**src/rtl/adder_4bit.sv**
```systemverilog
// Registered 4-bit ripple-carry adder with carry-out, zero flag and a valid strobe.
// Define ADDER_4BIT_OVERFLOW_EN to add the registered signed-overflow output V.
module adder_4bit (
  input  logic       clk,
  input  logic       rst,
  input  logic [3:0] A,
  input  logic [3:0] B,
  input  logic       Cin,
  input  logic       in_valid,
  output logic [3:0] S,
  output logic       Cout,
  output logic       Z,
  output logic       out_valid
`ifdef ADDER_4BIT_OVERFLOW_EN
  ,
  output logic       V
`endif
);

  localparam int DATA_W = 4;

  // Chained full adders. The result is packed as {c[DATA_W-1], c[DATA_W], s}.
  // c[DATA_W-1] is the carry into the sign bit, which is needed for overflow.
  function automatic logic [DATA_W+1:0] ripple_add(input logic [DATA_W-1:0] a,
                                                   input logic [DATA_W-1:0] b,
                                                   input logic              ci);
    logic [DATA_W:0]   c;
    logic [DATA_W-1:0] s;
    c[0] = ci;
    for (int i = 0; i < DATA_W; i++) begin
      s[i]   = a[i] ^ b[i] ^ c[i];
      c[i+1] = (a[i] & b[i]) | (c[i] & (a[i] ^ b[i]));
    end
    return {c[DATA_W-1], c[DATA_W], s};
  endfunction

  logic [DATA_W+1:0] sum_c;
  logic [DATA_W-1:0] s_p0;
  logic              cout_p0;
  logic              z_p0;
  logic              vld_p0;

  always_comb begin
    sum_c = ripple_add(A, B, Cin);
  end

  // ---- stage p0: result registers, loaded only on valid input ----
  always_ff @(posedge clk or posedge rst) begin
    if (rst) begin
      s_p0    <= '0;
      cout_p0 <= 1'b0;
      z_p0    <= 1'b1;
      vld_p0  <= 1'b0;
    end else begin
      vld_p0 <= in_valid;
      if (in_valid) begin
        s_p0    <= sum_c[DATA_W-1:0];
        cout_p0 <= sum_c[DATA_W];
        z_p0    <= ~|sum_c[DATA_W-1:0];
      end
    end
  end

`ifdef ADDER_4BIT_OVERFLOW_EN
  logic v_p0;

  always_ff @(posedge clk or posedge rst) begin
    if (rst) begin
      v_p0 <= 1'b0;
    end else if (in_valid) begin
      v_p0 <= sum_c[DATA_W+1] ^ sum_c[DATA_W];
    end
  end

  assign V = v_p0;
`else
  logic unused_c3;
  assign unused_c3 = sum_c[DATA_W+1];
`endif

  assign S         = s_p0;
  assign Cout      = cout_p0;
  assign Z         = z_p0;
  assign out_valid = vld_p0;

endmodule

```
**config.mk**
```make
export PLATFORM = ihp-sg13g2
export DESIGN_NAME = adder_4bit
export DESIGN_NICKNAME = d
export VERILOG_FILES = /design/src/rtl/adder_4bit.sv
export SDC_FILE = /design/constraint.sdc
export NUM_CORES = 1
export LEC_CHECK = 0
export BUFFER_PORTS_ARGS = -buffer_cell sg13g2_buf_4
export CAP_MARGIN = 20
export CORE_AREA = 20 20 83 86
export DETAILED_ROUTE_END_ITERATION = 8
export DIE_AREA = 0 0 103 106
export SLEW_MARGIN = 5
export SYNTH_ARGS = -nofsm -noshare
export SYNTH_HDL_FRONTEND = slang
export SYNTH_SLANG_ARGS = --single-unit
```
**constraint.sdc**
```tcl
create_clock -name clk -period 2.6 [get_ports clk]
set_clock_uncertainty 0.2 [all_clocks]
set_input_delay 0.26 -clock clk [delete_from_list [all_inputs] [get_ports clk]]
set_output_delay 0.26 -clock clk [all_outputs]
set_load 0.02 [all_outputs]
```
**ihp-sg13g2_excerpts/config.mk**
```make
# From ihp-sg13g2/config.mk (excerpt)
# A value set with ?= is a default, which the design's own settings replace.
export DONT_USE_CELLS += \
sg13g2_lgcp_1 \
sg13g2_sighold \
sg13g2_slgcp_1 \
sg13g2_dfrbp_2
export IO_PLACER_V ?= Metal2
export IO_PLACER_H ?= Metal3
export CORE_MARGIN ?= 17.5
export PLACE_DENSITY ?= 0.65
export MIN_ROUTING_LAYER    ?= Metal2
export MAX_ROUTING_LAYER    ?= Metal5
```
**ihp-sg13g2_excerpts/tech.lef**
```lef
# From ihp-sg13g2/lef/sg13g2_tech.lef (excerpt)
LAYER Metal2
  TYPE ROUTING ;
  DIRECTION VERTICAL ;
  PITCH 0.48 ;
  WIDTH 0.20 ;
END Metal2
LAYER Metal3
  TYPE ROUTING ;
  DIRECTION HORIZONTAL ;
  PITCH 0.42 ;
  WIDTH 0.20 ;
END Metal3
LAYER Metal4
  TYPE ROUTING ;
  DIRECTION VERTICAL ;
  PITCH 0.48 ;
  WIDTH 0.20 ;
END Metal4
LAYER Metal5
  TYPE ROUTING ;
  DIRECTION HORIZONTAL ;
  PITCH 0.42 ;
  WIDTH 0.20 ;
END Metal5
# From ihp-sg13g2/lef/sg13g2_stdcell.lef (excerpt)
SITE CoreSite
  CLASS CORE ;
  SIZE 0.48 BY 3.78 ;
END CoreSite
```
**ihp-sg13g2_excerpts/setRC.tcl**
```tcl
# From ihp-sg13g2/setRC.tcl (excerpt)
# Resistance in kohm and capacitance in pF, per um of wire. Final timing uses extracted values instead.
set_layer_rc -layer Metal2 -resistance 2.53519E-03 -capacitance 1.69121E-04
set_layer_rc -layer Metal3 -resistance 1.54329E-03 -capacitance 1.82832E-04
set_layer_rc -layer Metal4 -resistance 6.31424E-04 -capacitance 1.66454E-04
set_layer_rc -layer Metal5 -resistance 6.84051E-04 -capacitance 8.57431E-05
set_wire_rc -signal -resistance 2.07259E-03 -capacitance 1.73072E-04
set_wire_rc -clock -resistance 2.48603E-03 -capacitance 1.44812E-04
```
**ihp-sg13g2_excerpts/cells.lib**
```liberty
/* Excerpt of the cell library that the flow read, with its values unchanged. Cells: for some kinds
   of gate, the type with the most total area after synthesis of run 1. Some cells of the worst
   setup path after synthesis of run 1 are included. Some of that path's arcs have their delay
   table, with only the index points near the path's slews and loads. Of an arc's conditions, only
   those that set its delay on the path are kept. Further tables are examples, with their first few
   index points only. Everything else is left out. */
/* ihp-sg13g2/lib/sg13g2_stdcell_typ_1p20V_25C.lib */
library (sg13g2_stdcell_typ_1p20V_25C) {
  delay_model : table_lookup;
  capacitive_load_unit (1,pf);
  leakage_power_unit : "1pW";
  time_unit : "1ns";
  voltage_unit : "1V";
  input_threshold_pct_fall : 50;
  input_threshold_pct_rise : 50;
  nom_temperature : 25;
  nom_voltage : 1.2;
  output_threshold_pct_fall : 50;
  output_threshold_pct_rise : 50;
  slew_lower_threshold_pct_fall : 20;
  slew_lower_threshold_pct_rise : 20;
  slew_upper_threshold_pct_fall : 80;
  slew_upper_threshold_pct_rise : 80;
  operating_conditions (sg13g2_stdcell_typ_1p20V_25C) {
    process : 1;
    temperature : 25;
    voltage : 1.2;
  }
  lu_table_template (TIMING_DELAY_7x7ds1) {
    variable_1 : input_net_transition;
    variable_2 : total_output_net_capacitance;
  }
  power_lut_template (passive_POWER_7x1ds1) {
    variable_1 : input_transition_time;
  }
  cell (sg13g2_a21oi_1) {
    area : 9.072;
    cell_leakage_power : 114.477;
    pin (Y) {
      direction : "output";
      function : "!((A1*A2)+B1)";
      timing () {
        related_pin : "A1";
        timing_sense : negative_unate;
        timing_type : combinational;
        cell_fall (TIMING_DELAY_7x7ds1) {
          index_1 ("0.0186, 0.0966, 0.174");
          index_2 ("0.001, 0.0234, 0.039");
          values ( \
            "0.0394872, 0.134277, 0.198303", \
            "0.0686326, 0.176287, 0.240891", \
            "0.0868663, 0.213236, 0.281434" \
          );
        }
      }
    }
    pin (A1) {
      direction : "input";
      capacitance : 0.00301392;
    }
    pin (A2) {
      direction : "input";
      capacitance : 0.00304949;
    }
    pin (B1) {
      direction : "input";
      capacitance : 0.00287829;
    }
  }
  cell (sg13g2_a221oi_1) {
    area : 14.5152;
    pin (Y) {
      direction : "output";
      function : "!((A1*A2)+(B1*B2)+C1)";
      timing () {
        related_pin : "B1";
        timing_sense : negative_unate;
        timing_type : combinational;
        when : "(A1 * !A2 * B2 * !C1)";
        cell_rise (TIMING_DELAY_7x7ds1) {
          index_1 ("0.0186, 0.0966");
          index_2 ("0.001, 0.0234, 0.039");
          values ( \
            "0.0954356, 0.296232, 0.433787", \
            "0.122105, 0.32595, 0.464102" \
          );
        }
      }
    }
    pin (A1) {
      direction : "input";
      capacitance : 0.00296655;
    }
    pin (A2) {
      direction : "input";
      capacitance : 0.00300247;
    }
    pin (B1) {
      direction : "input";
      capacitance : 0.00292453;
    }
    pin (B2) {
      direction : "input";
      capacitance : 0.00302059;
    }
    pin (C1) {
      direction : "input";
      capacitance : 0.0028559;
    }
  }
  cell (sg13g2_and2_1) {
    area : 9.072;
    cell_leakage_power : 137.61;
    pin (X) {
      direction : "output";
      function : "(A*B)";
    }
    pin (A) {
      direction : "input";
      capacitance : 0.00254256;
    }
    pin (B) {
      direction : "input";
      capacitance : 0.00253612;
    }
  }
  cell (sg13g2_dfrbpq_1) {
    area : 48.9888;
    cell_leakage_power : 510.516;
    pin (Q) {
      direction : "output";
      function : "IQ";
    }
    pin (CLK) {
      direction : "input";
      capacitance : 0.00276968;
      internal_power () {
        rise_power (passive_POWER_7x1ds1) {
          index_1 ("0.0186, 0.0966");
          values ( \
            "0.0110468, 0.0106605" \
          );
        }
      }
    }
    pin (D) {
      direction : "input";
      capacitance : 0.00141962;
    }
    pin (RESET_B) {
      direction : "input";
      capacitance : 0.00508666;
    }
    ff (IQ,IQN) {
      clear : "RESET_B'";
      clocked_on : "CLK";
      next_state : "D";
    }
  }
  cell (sg13g2_mux2_2) {
    area : 19.9584;
    pin (X) {
      direction : "output";
      function : "(!S*A0)+(S*A1)";
      timing () {
        related_pin : "A1";
        timing_sense : positive_unate;
        timing_type : combinational;
        cell_fall (TIMING_DELAY_7x7ds1) {
          index_1 ("0.0186, 0.0966");
          index_2 ("0.001, 0.0468");
          values ( \
            "0.117097, 0.20561", \
            "0.1503, 0.239162" \
          );
        }
      }
    }
    pin (A0) {
      direction : "input";
      capacitance : 0.00277208;
    }
    pin (A1) {
      direction : "input";
      capacitance : 0.00287527;
    }
    pin (S) {
      direction : "input";
      capacitance : 0.00504218;
    }
  }
  cell (sg13g2_o21ai_1) {
    area : 9.072;
    pin (Y) {
      direction : "output";
      function : "!((A1+A2)*B1)";
      timing () {
        related_pin : "A1";
        timing_sense : negative_unate;
        timing_type : combinational;
        cell_rise (TIMING_DELAY_7x7ds1) {
          index_1 ("0.0186, 0.0966");
          index_2 ("0.001, 0.0234");
          values ( \
            "0.0668415, 0.223627", \
            "0.0953483, 0.256032" \
          );
        }
      }
    }
    pin (A1) {
      direction : "input";
      capacitance : 0.00337155;
    }
    pin (A2) {
      direction : "input";
      capacitance : 0.0033406;
    }
    pin (B1) {
      direction : "input";
      capacitance : 0.00320963;
    }
  }
  cell (sg13g2_xor2_1) {
    area : 14.5152;
    cell_leakage_power : 184.817;
    pin (X) {
      direction : "output";
      function : "(A^B)";
      timing () {
        related_pin : "B";
        timing_sense : positive_unate;
        timing_type : combinational;
        when : "!A";
        cell_fall (TIMING_DELAY_7x7ds1) {
          index_1 ("0.0186, 0.0966");
          index_2 ("0.001, 0.0234");
          values ( \
            "0.0809645, 0.141876", \
            "0.112178, 0.174534" \
          );
        }
      }
    }
    pin (A) {
      direction : "input";
      capacitance : 0.00574527;
    }
    pin (B) {
      direction : "input";
      capacitance : 0.00513561;
    }
  }
}
```
## Word level (Yosys, flattened, before mapping)

Cells that the tools add are included.
Widths: inputs -> output; s select.

- Input port bits: 12
- Register bits after elaboration: 7

- Bitwise operators: 20
- Reductions and logical operators: 2

Operators with widths:

| cell | count |
|---|---|
| $and 1x1->1 | 8 |
| $xor 1x1->1 | 8 |
| $or 1x1->1 | 4 |
| $reduce_or 4->1 | 1 |
| $logic_not 1->1 | 1 |

## Logic depth before layout (Yosys ltp)

Gate-level depths: netlist of run 1.

- Depth after elaboration: 10
- Gate-level depth with buffers: 5
- Mapped depth without buffers: 5

## Worst setup path after synthesis of run 1

OpenSTA, ideal clock, no wires.

- Path kind: input to register
- Start point: input B[0]
- End point: register z_p0, in the netlist Z
- Cell stages on the path: 5
- Data required time: 2.262 ns
- Slack: 1.386 ns
- Arrival time: 0.876 ns
- Buffers on the path: 0
- Library setup time: 0.138 ns
- Path through: o21ai_1 > a21oi_1 > xor2_1 > mux2_2 > a221oi_1

- Longest elaborated chain between the ends: 10

RTL lines:

| element | line | text |
|---|---|---|
| start, declared | 7 | `input logic [3:0] B,` |
| $xor 1x1->1 | 31, 32 |  |
| $and 1x1->1 | 32 | `c[i+1] = (a[i] & b[i]) \| (c[i] & (a[i] ^ b[i]));` |
| $or 1x1->1 | 32 |  |
| $and 1x1->1 | 32 |  |
| $or 1x1->1 | 32 |  |
| $and 1x1->1 | 32 |  |
| $or 1x1->1 | 32 |  |
| $xor 1x1->1 | 31 | `s[i] = a[i] ^ b[i] ^ c[i];` |
| $reduce_or 4->1 (*) | 59 | `z_p0 <= ~\|sum_c[DATA_W-1:0];` |
| $logic_not 1->1 (*) | 59 |  |
| end signal, assigned | 59 |  |
| end, declared | 40 | `logic z_p0;` |

Every way passes the cells marked *; elsewhere a longest branch is shown, timed or not.
A chain may end at the register's enable or synchronous reset.

## Worst setup path after layout of run 1

- Start point: input B[0]
- End point: register s_p0[3], in the netlist S[3]

- Longest elaborated chain between the ends: 8

RTL lines:

| element | line | text |
|---|---|---|
| $xor 1x1->1 | 32 |  |
| $and 1x1->1 | 32 |  |
| $or 1x1->1 (*) | 32 |  |
| $and 1x1->1 (*) | 32 |  |
| $or 1x1->1 (*) | 32 |  |
| $and 1x1->1 (*) | 32 |  |
| $or 1x1->1 (*) | 32 |  |
| $xor 1x1->1 (*) | 31 |  |
| end signal, assigned | 57 | `s_p0 <= sum_c[DATA_W-1:0];` |
| end, declared | 38 | `logic [DATA_W-1:0] s_p0;` |

Marked as above.

## Cells and area after synthesis of run 1, for the excerpt's cell types

Instances and area:

| cell type | count | area of all instances (sq um) |
|---|---|---|
| dfrbpq_1 | 7 | 342.9 |
| a21oi_1 | 8 | 72.6 |
| xor2_1 | 5 | 72.6 |
| and2_1 | 4 | 36.3 |
| a221oi_1 | 2 | 29.0 |
| o21ai_1 | 3 | 27.2 |
| mux2_2 | 1 | 20.0 |
| other types (12) | 23 | 228.5 |
| all cells | 53 | 829.1 |

## Worst setup path after synthesis of run 1, arc by arc

OpenSTA, ideal clock, no wires.

- Path kind: input to register
- Arrival at the input port: 0.2600 ns

Arcs:

| cell type | arc | edges | slew at the input (ns) | output load (pF) | arc delay (ns) |
|---|---|---|---|---|---|
| o21ai_1 | A1 to Y | fall to rise | 0.0000 | 0.0084 | 0.1117 |
| a21oi_1 | A1 to Y | rise to fall | 0.1174 | 0.0105 | 0.1213 |
| xor2_1 | B to X | fall to fall | 0.0937 | 0.0079 | 0.1302 |
| mux2_2 | A1 to X | fall to fall | 0.0809 | 0.0029 | 0.1474 |
| a221oi_1 | B1 to Y | fall to rise | 0.0374 | 0.0014 | 0.1056 |

- Arrival time: 0.8762 ns
- Data required time: 2.2622 ns
- Slack: 1.3860 ns

==> results of run 1 <==
==> placed cells by master, fill, tap and decap left out, types with 2 or more instances in the layout <==
master	instances
buf_4	18
a21oi_1	8
dfrbpq_1	7
inv_1	5
xor2_1	5
nor2_1	4
and2_1	4
o21ai_1	3
xnor2_1	3
buf_2	3
nand2_1	2
a221oi_1	2
a22oi_1	2
mux2_1	2
==> report_power, final <==
| group | internal, mW | switching [mW] |
|---|---|---|
| clock network | 0.0239 | 0.0254 |
| logic | 0.0411 | 0.0358 |
| registers | 0.161 | 0.00556 |
==> final cells by class <==
cell class	count	area [um^2]	area share, %
Clock buffer	3	27.22	2.423
Sequential cell	7	342.9	30.53
Clock inverter	1	5.443	0.4847
Timing Repair Buffer	19	268.5	23.91
Inverter	4	21.77	1.939
Multi-Input combinational cell	41	457.2	40.71
==> stage by stage <==
stage               cell area [um^2]  hold WS [ns]  utilization (%)  worst slack [ns]  total power [mW]
finish                          1123       0.06310            29.76             1.384            0.2930
global route                    1123       0.06019            29.76             1.304            0.3078
CTS                             1123       0.06196            29.76             1.386            0.2953
detailed placement              1090       0.09717            28.89             1.219            0.2462
global placement                1090       0.09153            28.89             1.254            0.2448
floorplan                      829.2       0.07944                -             1.386            0.2064
==> state kept, by name, indices dropped and copies added (netlist names) <==
signal     cells
S              4
Z              1
out_valid      1
Cout           1
==> logic make-up after synthesis <==
logic type	share of synthesized area, %
buffers and inverters	3.501
AO/OA/AOI/OAI	19.69
multiplexers	6.784
flip-flops	41.36
AND/OR/NAND/NOR	14.66
XOR/XNOR	14.01
==> metal layers <==
layer	up-vias	GRT usage (%)
Metal5	-	0
Metal4	0	0
Metal3	0	3.950
Metal2	198	5.977
Metal1	237	-
==> path summary, 6_finish.rpt <==
check | startpoint | to | slack (ns) | depth (start not counted)
hold / removal | in_valid | S[3]$_DFFE_PP0P_ | 0.06 | 2
setup / recovery | B[0] | S[3]$_DFFE_PP0P_ | 1.38 | 6
min in group asynchronous | rst | out_valid$_DFF_PP0_ | 0.26 | 2
setup reg to reg | Z$_DFFE_PP1P_ | Z$_DFFE_PP1P_ | 1.96 | 2
hold reg to reg | S[2]$_DFFE_PP0P_ | S[2]$_DFFE_PP0P_ | 0.11 | 2
max in group asynchronous | rst | Z$_DFFE_PP1P_ | 1.92 | 2
==> flow_summary.yaml, run 1 <==
run_status:
  status: "complete, no violations"
placed_design:
  hpwl_mm: 1.427
  portBuffers: 18
  gp_congestion: 0.5087
  dp.cells: 71
global_route:
  grt_start_max_net_pins: 8
  antenna_found_initial: 0
  grt_pass1_wl_mm: 2.808
  grt_use_total_pct: 2.408
  grt_pass1_vias: 467
  grt-ovfl-total: 0
clocking:
  cts_setup_buffers: 0
  cts.repair.resized: 0
  tritoncts: "done"
  htreeDepth: 1
  clkTransAtPathRegs_ns: 0.05
  hold_buffers: 0
  clock_sinks: 7
  cts_buffers: 3
  cts_root_buffer: "buf_2"
  insertion_delay_ns: 0.15
  cts_buffer_depth: 2
synth:
  synthCells: 53
  post-synth-top-area-cell: "dfrbpq_1"
  yosysMostFrequentCell: "a21oi_1"
  synth_nets: 65
  synth_common_cells: "8 x a21oi_1, 7 x dfrbpq_1, 5 x xor2_1"
  synth_top_cells_by_area: "dfrbpq_1 41%, a21oi_1 8.8%, xor2_1 8.8%, xnor2_1 5.3%, and2_1 4.4%"
  syn_area_per_cell_um2: 15.64
  synth_area_um2: 829.2
  synth-seq-cells: 7
  synth.distinct_cells: 19
  yosys_warnings: 1
  synth-seq-area-share_pct: 41.36
  yosysTopAreaCellShare_pct: 41.36
  synth_flop_cell: "dfrbpq_1"
drt:
  wl_metal3_um: 788
  dr.max_layer_used: "Metal3"
  dr_wl_metal4_um: 0
  dr.pass1.iters: 2
  wl_metal2_um: 884
  drc_errors: 0
  wl_per_cell_um: 22.29
  routed_wl_mm: 1.672
  ant_nets: 0
  num_vias: 435
  viasPerCell: 5.800
  drtIter0Drc: 22
worst_setup_path:
  cp_max_fo: 6
  end_kind: "register"
  crit_slowest_cell: "a221oi_1"
  criticalPathCategory: "input pin to register"
  critPathLaunchType: "input pin"
  slowest_delay_ns: 0.25
  crit_buf_inv: 1
  cp.arrival_ns: 1.05
  worstPathRequired_ns: 2.44
  crit_path_cell_trace: "buf_4 > o21ai_1 > a21o_1 > a221oi_1 > xnor2_1 > a21oi_1"
  cpLargestDelayFamily: "compound AO/OA/AOI/OAI gates"
power_and_ir_drop:
  ir_drop_mv: 0.6544
  leakage_nw: 171.6
  pwr_density_cell_nw_per_um2: 260.9
sta:
  rsz0062_at_grt: "no"
  max_freq_mhz: 822.5
  fin_crit_sh_pct: 46.76
  hold_viol_final: 0
  relSlewSlack_pct: 89.66
  post-route-min-period_ns: 1.216
  slew_violations: 0
  worst_pin_slew_ns: 0.2592
  setup_viol: 0
  drv_fanout: 0
  setup_tns_ns: 0
floorplanning:
  die-area_um2: 10920
  io_pins: 19
  die_h_um: 106
  initial_core_util_pct: 21.97
  die-width_um: 103
  rows: 16
  taps: 0
  core_area_um2: 3774
hold_path:
  min_path_type: "input pin to register"
layout:
  fill_cells: 257
  diodes: 0
  final_net_count: 88
  drive_above_1_share_pct: 29.33
  instances_no_fill: 75
  syn2layout_area_growth_pct: 35.45
job:
  drv_cap: 0
Power figures use the tool's default switching activity.
==> run 2: changes to the inputs <==
--- a/config.mk
+++ b/config.mk
@@ -5,6 +5,7 @@
 export SDC_FILE = /design/constraint.sdc
 export NUM_CORES = 1
 export LEC_CHECK = 0
+export ABC_AREA = 1
 export BUFFER_PORTS_ARGS = -buffer_cell sg13g2_buf_4
 export CAP_MARGIN = 20
 export CORE_AREA = 20 20 83 86
==> constraint.sdc (replaced) <==
create_clock -name clk -period 1 [get_ports clk]
set_clock_uncertainty 0.2 [all_clocks]
set_input_delay 0.1 -clock clk [delete_from_list [all_inputs] [get_ports clk]]
set_output_delay 0.1 -clock clk [all_outputs]
set_load 0.02 [all_outputs]
==> run 2 against run 1 <==
Effect of this change:
- flip-flop and latch count unchanged
- critical path depth down 1
- final area up 1.9%
- register-to-register slack worse by 1.6 ns
- synthesized area down 13%
- largest cell class is now buffers
- largest power group unchanged
- highest routed layer unchanged
==> flow_summary.yaml, run 2 <==
layout:
  largest_reg_flops: 4
  layout_common_cells: "15 x buf_4, 7 x dfrbpq_1, 7 x nand2_1"
  syn2layout_area_growth_pct: 58.94
  finish.utilization_pct: 30.34
  final_net_count: 87
  diodes: 0
  stdcell_area_um2: 1145
  drive_above_1_share_pct: 35.14
  final_common_cell: "buf_4"
sta:
  post-route-min-period_ns: 0.9153
  drv_fanout: 0
  setup_viol: 0
  rsz0062_at_grt: "yes"
  worst_pin_slew_ns: 0.1709
  slew_violations: 0
  relSlewSlack_pct: 93.19
  hold_slack_ns: 0.01102
  max_freq_mhz: 1093
  fin_crit_sh_pct: 91.53
  hold_viol_final: 0
placed_design:
  gp_congestion: 0.4898
  hpwl_mm: 1.203
  placed_area_um2: 1011
  portBuffers: 18
worst_setup_path:
  crit_top_cell: "nor2b_1"
  slowest_delay_ns: 0.35
  crit_path_cell_trace: "dlygate4sd3_1 > buf_4 > nand3_1 > nor2b_1 > nor2b_1"
  crit_slowest_cell: "dlygate4sd3_1"
  cpLargestDelayFamily: "buffers and inverters"
  critPathLaunchType: "input pin"
  end_kind: "register"
  cp_max_fo: 7
  crit_buf_inv: 2
  worstPathRequired_ns: 0.84
  criticalPathCategory: "input pin to register"
  cp.arrival_ns: 0.76
synth:
  synth_area_um2: 720.3
  synth_common_cells: "7 x dfrbpq_1, 7 x nand2_1, 5 x inv_1, 5 x nor2b_1, 5 x xor2_1"
  synth-seq-area-share_pct: 47.61
  synth_flop_cell: "dfrbpq_1"
  post-synth-top-area-cell: "dfrbpq_1"
  yosys_warnings: 1
  synth_nets: 57
  synth-seq-cells: 7
  synth_top_cells_by_area: "dfrbpq_1 48%, xor2_1 10%, mux2_1 7.6%, nand2_1 7.1%, nor2b_1 6.3%"
  synth.distinct_cells: 15
  yosysTopAreaCellShare_pct: 47.61
  synthCells: 45
  syn_area_per_cell_um2: 16.01
drt:
  dr_wl_metal4_um: 0
  wl_metal2_um: 882
  num_vias: 327
  drc_errors: 0
  wl_metal3_um: 535
  viasPerCell: 4.419
  routed_wl_mm: 1.417
  drtIter0Drc: 7
  dr.pass1.iters: 3
  ant_nets: 0
  wl_per_cell_um: 19.15
floorplanning:
  taps: 0
  die-width_um: 103
  initial_core_util_pct: 19.09
  die-area_um2: 10920
  core_area_um2: 3774
  die_h_um: 106
  rows: 16
  io_pins: 19
power_and_ir_drop:
  ir_drop_mv: 6.100
  pwr_density_cell_nw_per_um2: 669.1
  share_seq_of_total_power_pct: 56.7
  p_sw_share_pct: 20.81
  leakage_nw: 171.6
  combPwrFrac_pct: 27.1
  p_int_mw: 0.6065
  power.switching_mw: 0.1594
  pwr-share-clk_pct: 16.2
clocking:
  cts_buffer_depth: 2
  insertion_delay_ns: 0.15
  htreeDepth: 1
  tritoncts: "done"
  clkTransAtPathRegs_ns: 0.05
  cts_buffers: 3
  cts_setup_buffers: 0
  clock_sinks: 7
  cts_root_buffer: "buf_2"
global_route:
  grt_pass1_vias: 360
  antenna_found_initial: 0
  grt-ovfl-total: 0
  grt_start_max_net_pins: 8
  grt_use_total_pct: 1.965
  grt_pass1_wl_mm: 2.160
run_status:
  status: "complete, no violations"
job:
  drv_cap: 0
hold_path:
  min_path_type: "input pin to register"
-- run 2: cell count changes in the layout (fill, tap and decap cells not counted), sizes merged, moves of 2 or more --
cell / previous run / this run
a21oi: 8 / 1
nand2: 2 / 10
nor2b: 0 / 5
a221oi: 2 / 0
inv: 5 / 7
dlygate4sd3: 0 / 3
o21ai: 3 / 1
and2: 4 / 0
nand3: 0 / 2
xnor2: 3 / 1
buf: 22 / 25
-- run 2: path summary, 6_finish.rpt --
kind | start | endpoint | slack (ns) | depth (start not counted)
setup / recovery | in_valid | Z$_DFFE_PP1P_ | 0.08 | 5
hold / removal | B[3] | Cout$_DFFE_PP0P_ | 0.01 | 4
setup reg to reg | Z$_DFFE_PP1P_ | Z$_DFFE_PP1P_ | 0.35 | 3
hold reg to reg | S[3]$_DFFE_PP0P_ | S[3]$_DFFE_PP0P_ | 0.10 | 2
max in group asynchronous | rst | S[2]$_DFFE_PP0P_ | 0.49 | 2
min in group asynchronous | rst | S[3]$_DFFE_PP0P_ | 0.08 | 2
-- run 2: cells by family (layout without fill, tap and decap cells) --
logic type	count (synthesis)	in the layout	share of synthesized area, %
simple gates	20	20	23.93
buf+inv	6	35	4.786
xor+xnor	6	6	12.09
mux	3	3	7.557
compound gates	3	3	4.025
flops	7	7	47.61
-- run 2: per-layer routing --
layer   part of all wire (%)  track usage, %
Metal3                    38           2.765
Metal4                     0               0
Metal2                    62           5.517
Metal5                     0               0
-- run 2: layout make-up --
type / instances / area, um^2
sequential: 7 / 342.9
clock inverter: 1 / 5.443
timing repair buffer: 25 / 388.3
fill: 261 / 2629
clock buffer: 3 / 27.22
multi-input combinational: 32 / 342.9
inverter: 6 / 38.10
-- run 2: repair_timing --
item,4_1_cts,5_1_grt
gates resized for setup,0,5
hold buffers,3,0
setup endpoints to repair,0,1
endpoints found under the hold margin,6,0
-- run 2: through the flow --
step	setup WS [ns]	power, mW	cells	setup TNS (ns)
after CTS	0.08419	0.7645	74	0
after detailed placement	-0.07841	0.6347	67	-0.1577
after floorplan	0.04453	0.5330	45	0
after global routing	-0.008708	0.8041	74	-0.008708
after global placement	-0.08741	0.6330	67	-0.1667
final	0.08467	0.7661	74	0
-- run 2: power groups by stage --
stage / clock, mW / sequential (mW) / combinational [mW]
floorplan: 0 / 0.458 / 0.0751
global placement: 0 / 0.439 / 0.194
detailed placement: 0 / 0.440 / 0.195
CTS: 0.126 / 0.436 / 0.203
global route: 0.140 / 0.438 / 0.226
finish: 0.124 / 0.434 / 0.207
-- run 2: worst min-delay path, cell delays in order --
cell and delay (ns):
buf_4 0.06, xor2_1 0.08, nand2_1 0.05, a22oi_1 0.04
==> run 3: changes to the inputs <==
--- a/config.mk
+++ b/config.mk
@@ -5,12 +5,12 @@
 export SDC_FILE = /design/constraint.sdc
 export NUM_CORES = 1
 export LEC_CHECK = 0
-export ABC_AREA = 1
 export BUFFER_PORTS_ARGS = -buffer_cell sg13g2_buf_4
 export CAP_MARGIN = 20
 export CORE_AREA = 20 20 83 86
 export DETAILED_ROUTE_END_ITERATION = 8
 export DIE_AREA = 0 0 103 106
+export PLACE_DENSITY = 0.41
 export SLEW_MARGIN = 5
 export SYNTH_ARGS = -nofsm -noshare
 export SYNTH_HDL_FRONTEND = slang
==> run 3 against run 2 <==
Effect of this change:
- the run now ends with negative setup slack unresolved
- setup slack worse by 0.10 ns
- clock-buffer cell count stayed put
- global-route usage is 0.53 points higher
- sequential power hardly changed
- critical path depth is 2 higher
- fmax is 9.9% lower
- final area is 16% higher
- register-to-register slack hardly changed
- first-iteration DRC count is 130% higher
- via count is 46% higher
==> flow_summary.yaml, run 3 (same netlist as run 1, synthesis figures left out) <==
floorplanning:
  die-area_um2: 10920
  initial_core_util_pct: 21.97
  rows: 16
  io_pins: 19
  core_area_um2: 3774
  die-width_um: 103
  taps: 0
  die_h_um: 106
power_and_ir_drop:
  ir_drop_mv: 0.9255
  p_total_mw: 0.7870
  pwr_density_cell_nw_per_um2: 595.0
  leakage_nw: 161.1
placed_design:
  hpwl_mm: 1.444
  pre_cts_slack_ns: -0.1869
  portBuffers: 18
  dp.cells: 84
  gp_congestion: 0.4942
layout:
  seq_area_um2: 342.9
  drive_above_1_share_pct: 26.37
  multi_input_area_um2: 462.7
  instances_no_fill: 91
  final_net_count: 104
  final_common_cell: "buf_4"
  fill_cells: 260
  syn2layout_area_growth_pct: 59.52
  largest_reg_flops: 4
  diodes: 0
  layout_common_cells: "15 x buf_4, 13 x buf_1, 7 x dfrbpq_1, 7 x a21oi_1"
hold_path:
  hold_path_depth: 3
  min_to: "S[3]$_DFFE_PP0P_"
  min_path_type: "input pin to register"
  holdCritStartpoint: "in_valid"
clocking:
  insertion_delay_ns: 0.15
  cts_setup_buffers: 0
  cts_root_buffer: "buf_2"
  cts_buffer_depth: 2
  tritoncts: "done"
  cts_buffers: 3
  clock_sinks: 7
  clkTransAtPathRegs_ns: 0.04
  htreeDepth: 1
drt:
  drc_errors: 0
  dr.pass1.iters: 2
  ant_nets: 0
  routed_wl_mm: 1.817
  num_vias: 476
  wl_per_cell_um: 19.97
  viasPerCell: 5.231
  drtIter0Drc: 16
sta:
  layout_setup_ws_ns: -0.01614
  setup_tns_ns: -0.02816
  hold_viol_final: 0
  rsz0062_at_grt: "yes"
  post-route-min-period_ns: 1.016
  fin_crit_sh_pct: 101.6
  worst_pin_slew_ns: 0.1983
  setup_viol: 2
  drv_fanout: 0
  max_freq_mhz: 984.1
  relSlewSlack_pct: 92.09
  slew_violations: 0
  hold_slack_ns: 0.02202
run_status:
  status: "finished, violations left"
  violations: "negative setup slack"
worst_setup_path:
  cp.arrival_ns: 0.84
  end_kind: "register"
  regToRegSetupSlack_ns: 0.36
  r2r_start: "Z$_DFFE_PP1P_"
  rr_endpoint: "Z$_DFFE_PP1P_"
  cp_max_fo: 4
  worstPathRequired_ns: 0.83
  critPathLaunchType: "input pin"
  r2r_cells: 2
  criticalPathCategory: "input pin to register"
global_route:
  grt_pass1_vias: 511
  grt_use_total_pct: 2.495
  grt_start_max_net_pins: 8
  grt_pass1_wl_mm: 2.901
  antenna_found_initial: 0
  grt-ovfl-total: 0
job:
  drv_cap: 0
## run 3: critical path: stages
cell and delay [ns]:
buf_16 0.05, o21ai_1 0.11, a21o_1 0.14, a221oi_1 0.15
buf_2 0.13, xnor2_1 0.09, a21oi_1 0.07
## run 3: how the worst max path moves through the flow
stage,cells past startpoint,start,to,slack (ns)
2_1_floorplan,5,B[0],Z$_DFFE_PP1P_,-0.05
3_3_place_gp,7,B[0],S[3]$_DFFE_PP0P_,-0.20
3_5_place_dp,6,B[0],Z$_DFFE_PP1P_,-0.19
4_1_cts,7,Cin,S[3]$_DFFE_PP0P_,-0.02
5_1_grt,6,Cin,Z$_DFFE_PP1P_,-0.09
6_report,7,Cin,S[3]$_DFFE_PP0P_,-0.02
## run 3: per-stage QoR
stage	instance area, um^2	util [%]
final	1323	35.05
after global placement	1187	31.44
after CTS	1323	35.05
after global routing	1323	35.05
after detailed placement	1187	31.44
after floorplan	829.2	-
## run 3: where the power goes
group	internal, mW	switching [mW]
sequential	0.419	0.0130
clock	0.0621	0.0599
combinational	0.135	0.0982
total	0.616	0.171
## run 3: routing by layer
layer	global-route usage, %	wire, um
Metal4	0	0
Metal5	0	0
Metal2	6.345	1000
Metal3	3.983	817
## run 3: timing repair
action                                  in CTS  in global routing
hold buffers                                 3                  0
endpoints found under the setup margin       3                  4
pin swaps                                    4                  3
cloned                                       0                  0
resized for setup                            5                  0
endpoints found under the hold margin        6                  0
## run 3: layout make-up
cell class,instances,share of cell area (%)
repair buffers,35,34.98
flip-flops and latches,7,25.93
clock inverters,1,0.4115
clock buffers,3,2.058
inverters,4,1.646
multi-input cells,41,34.98
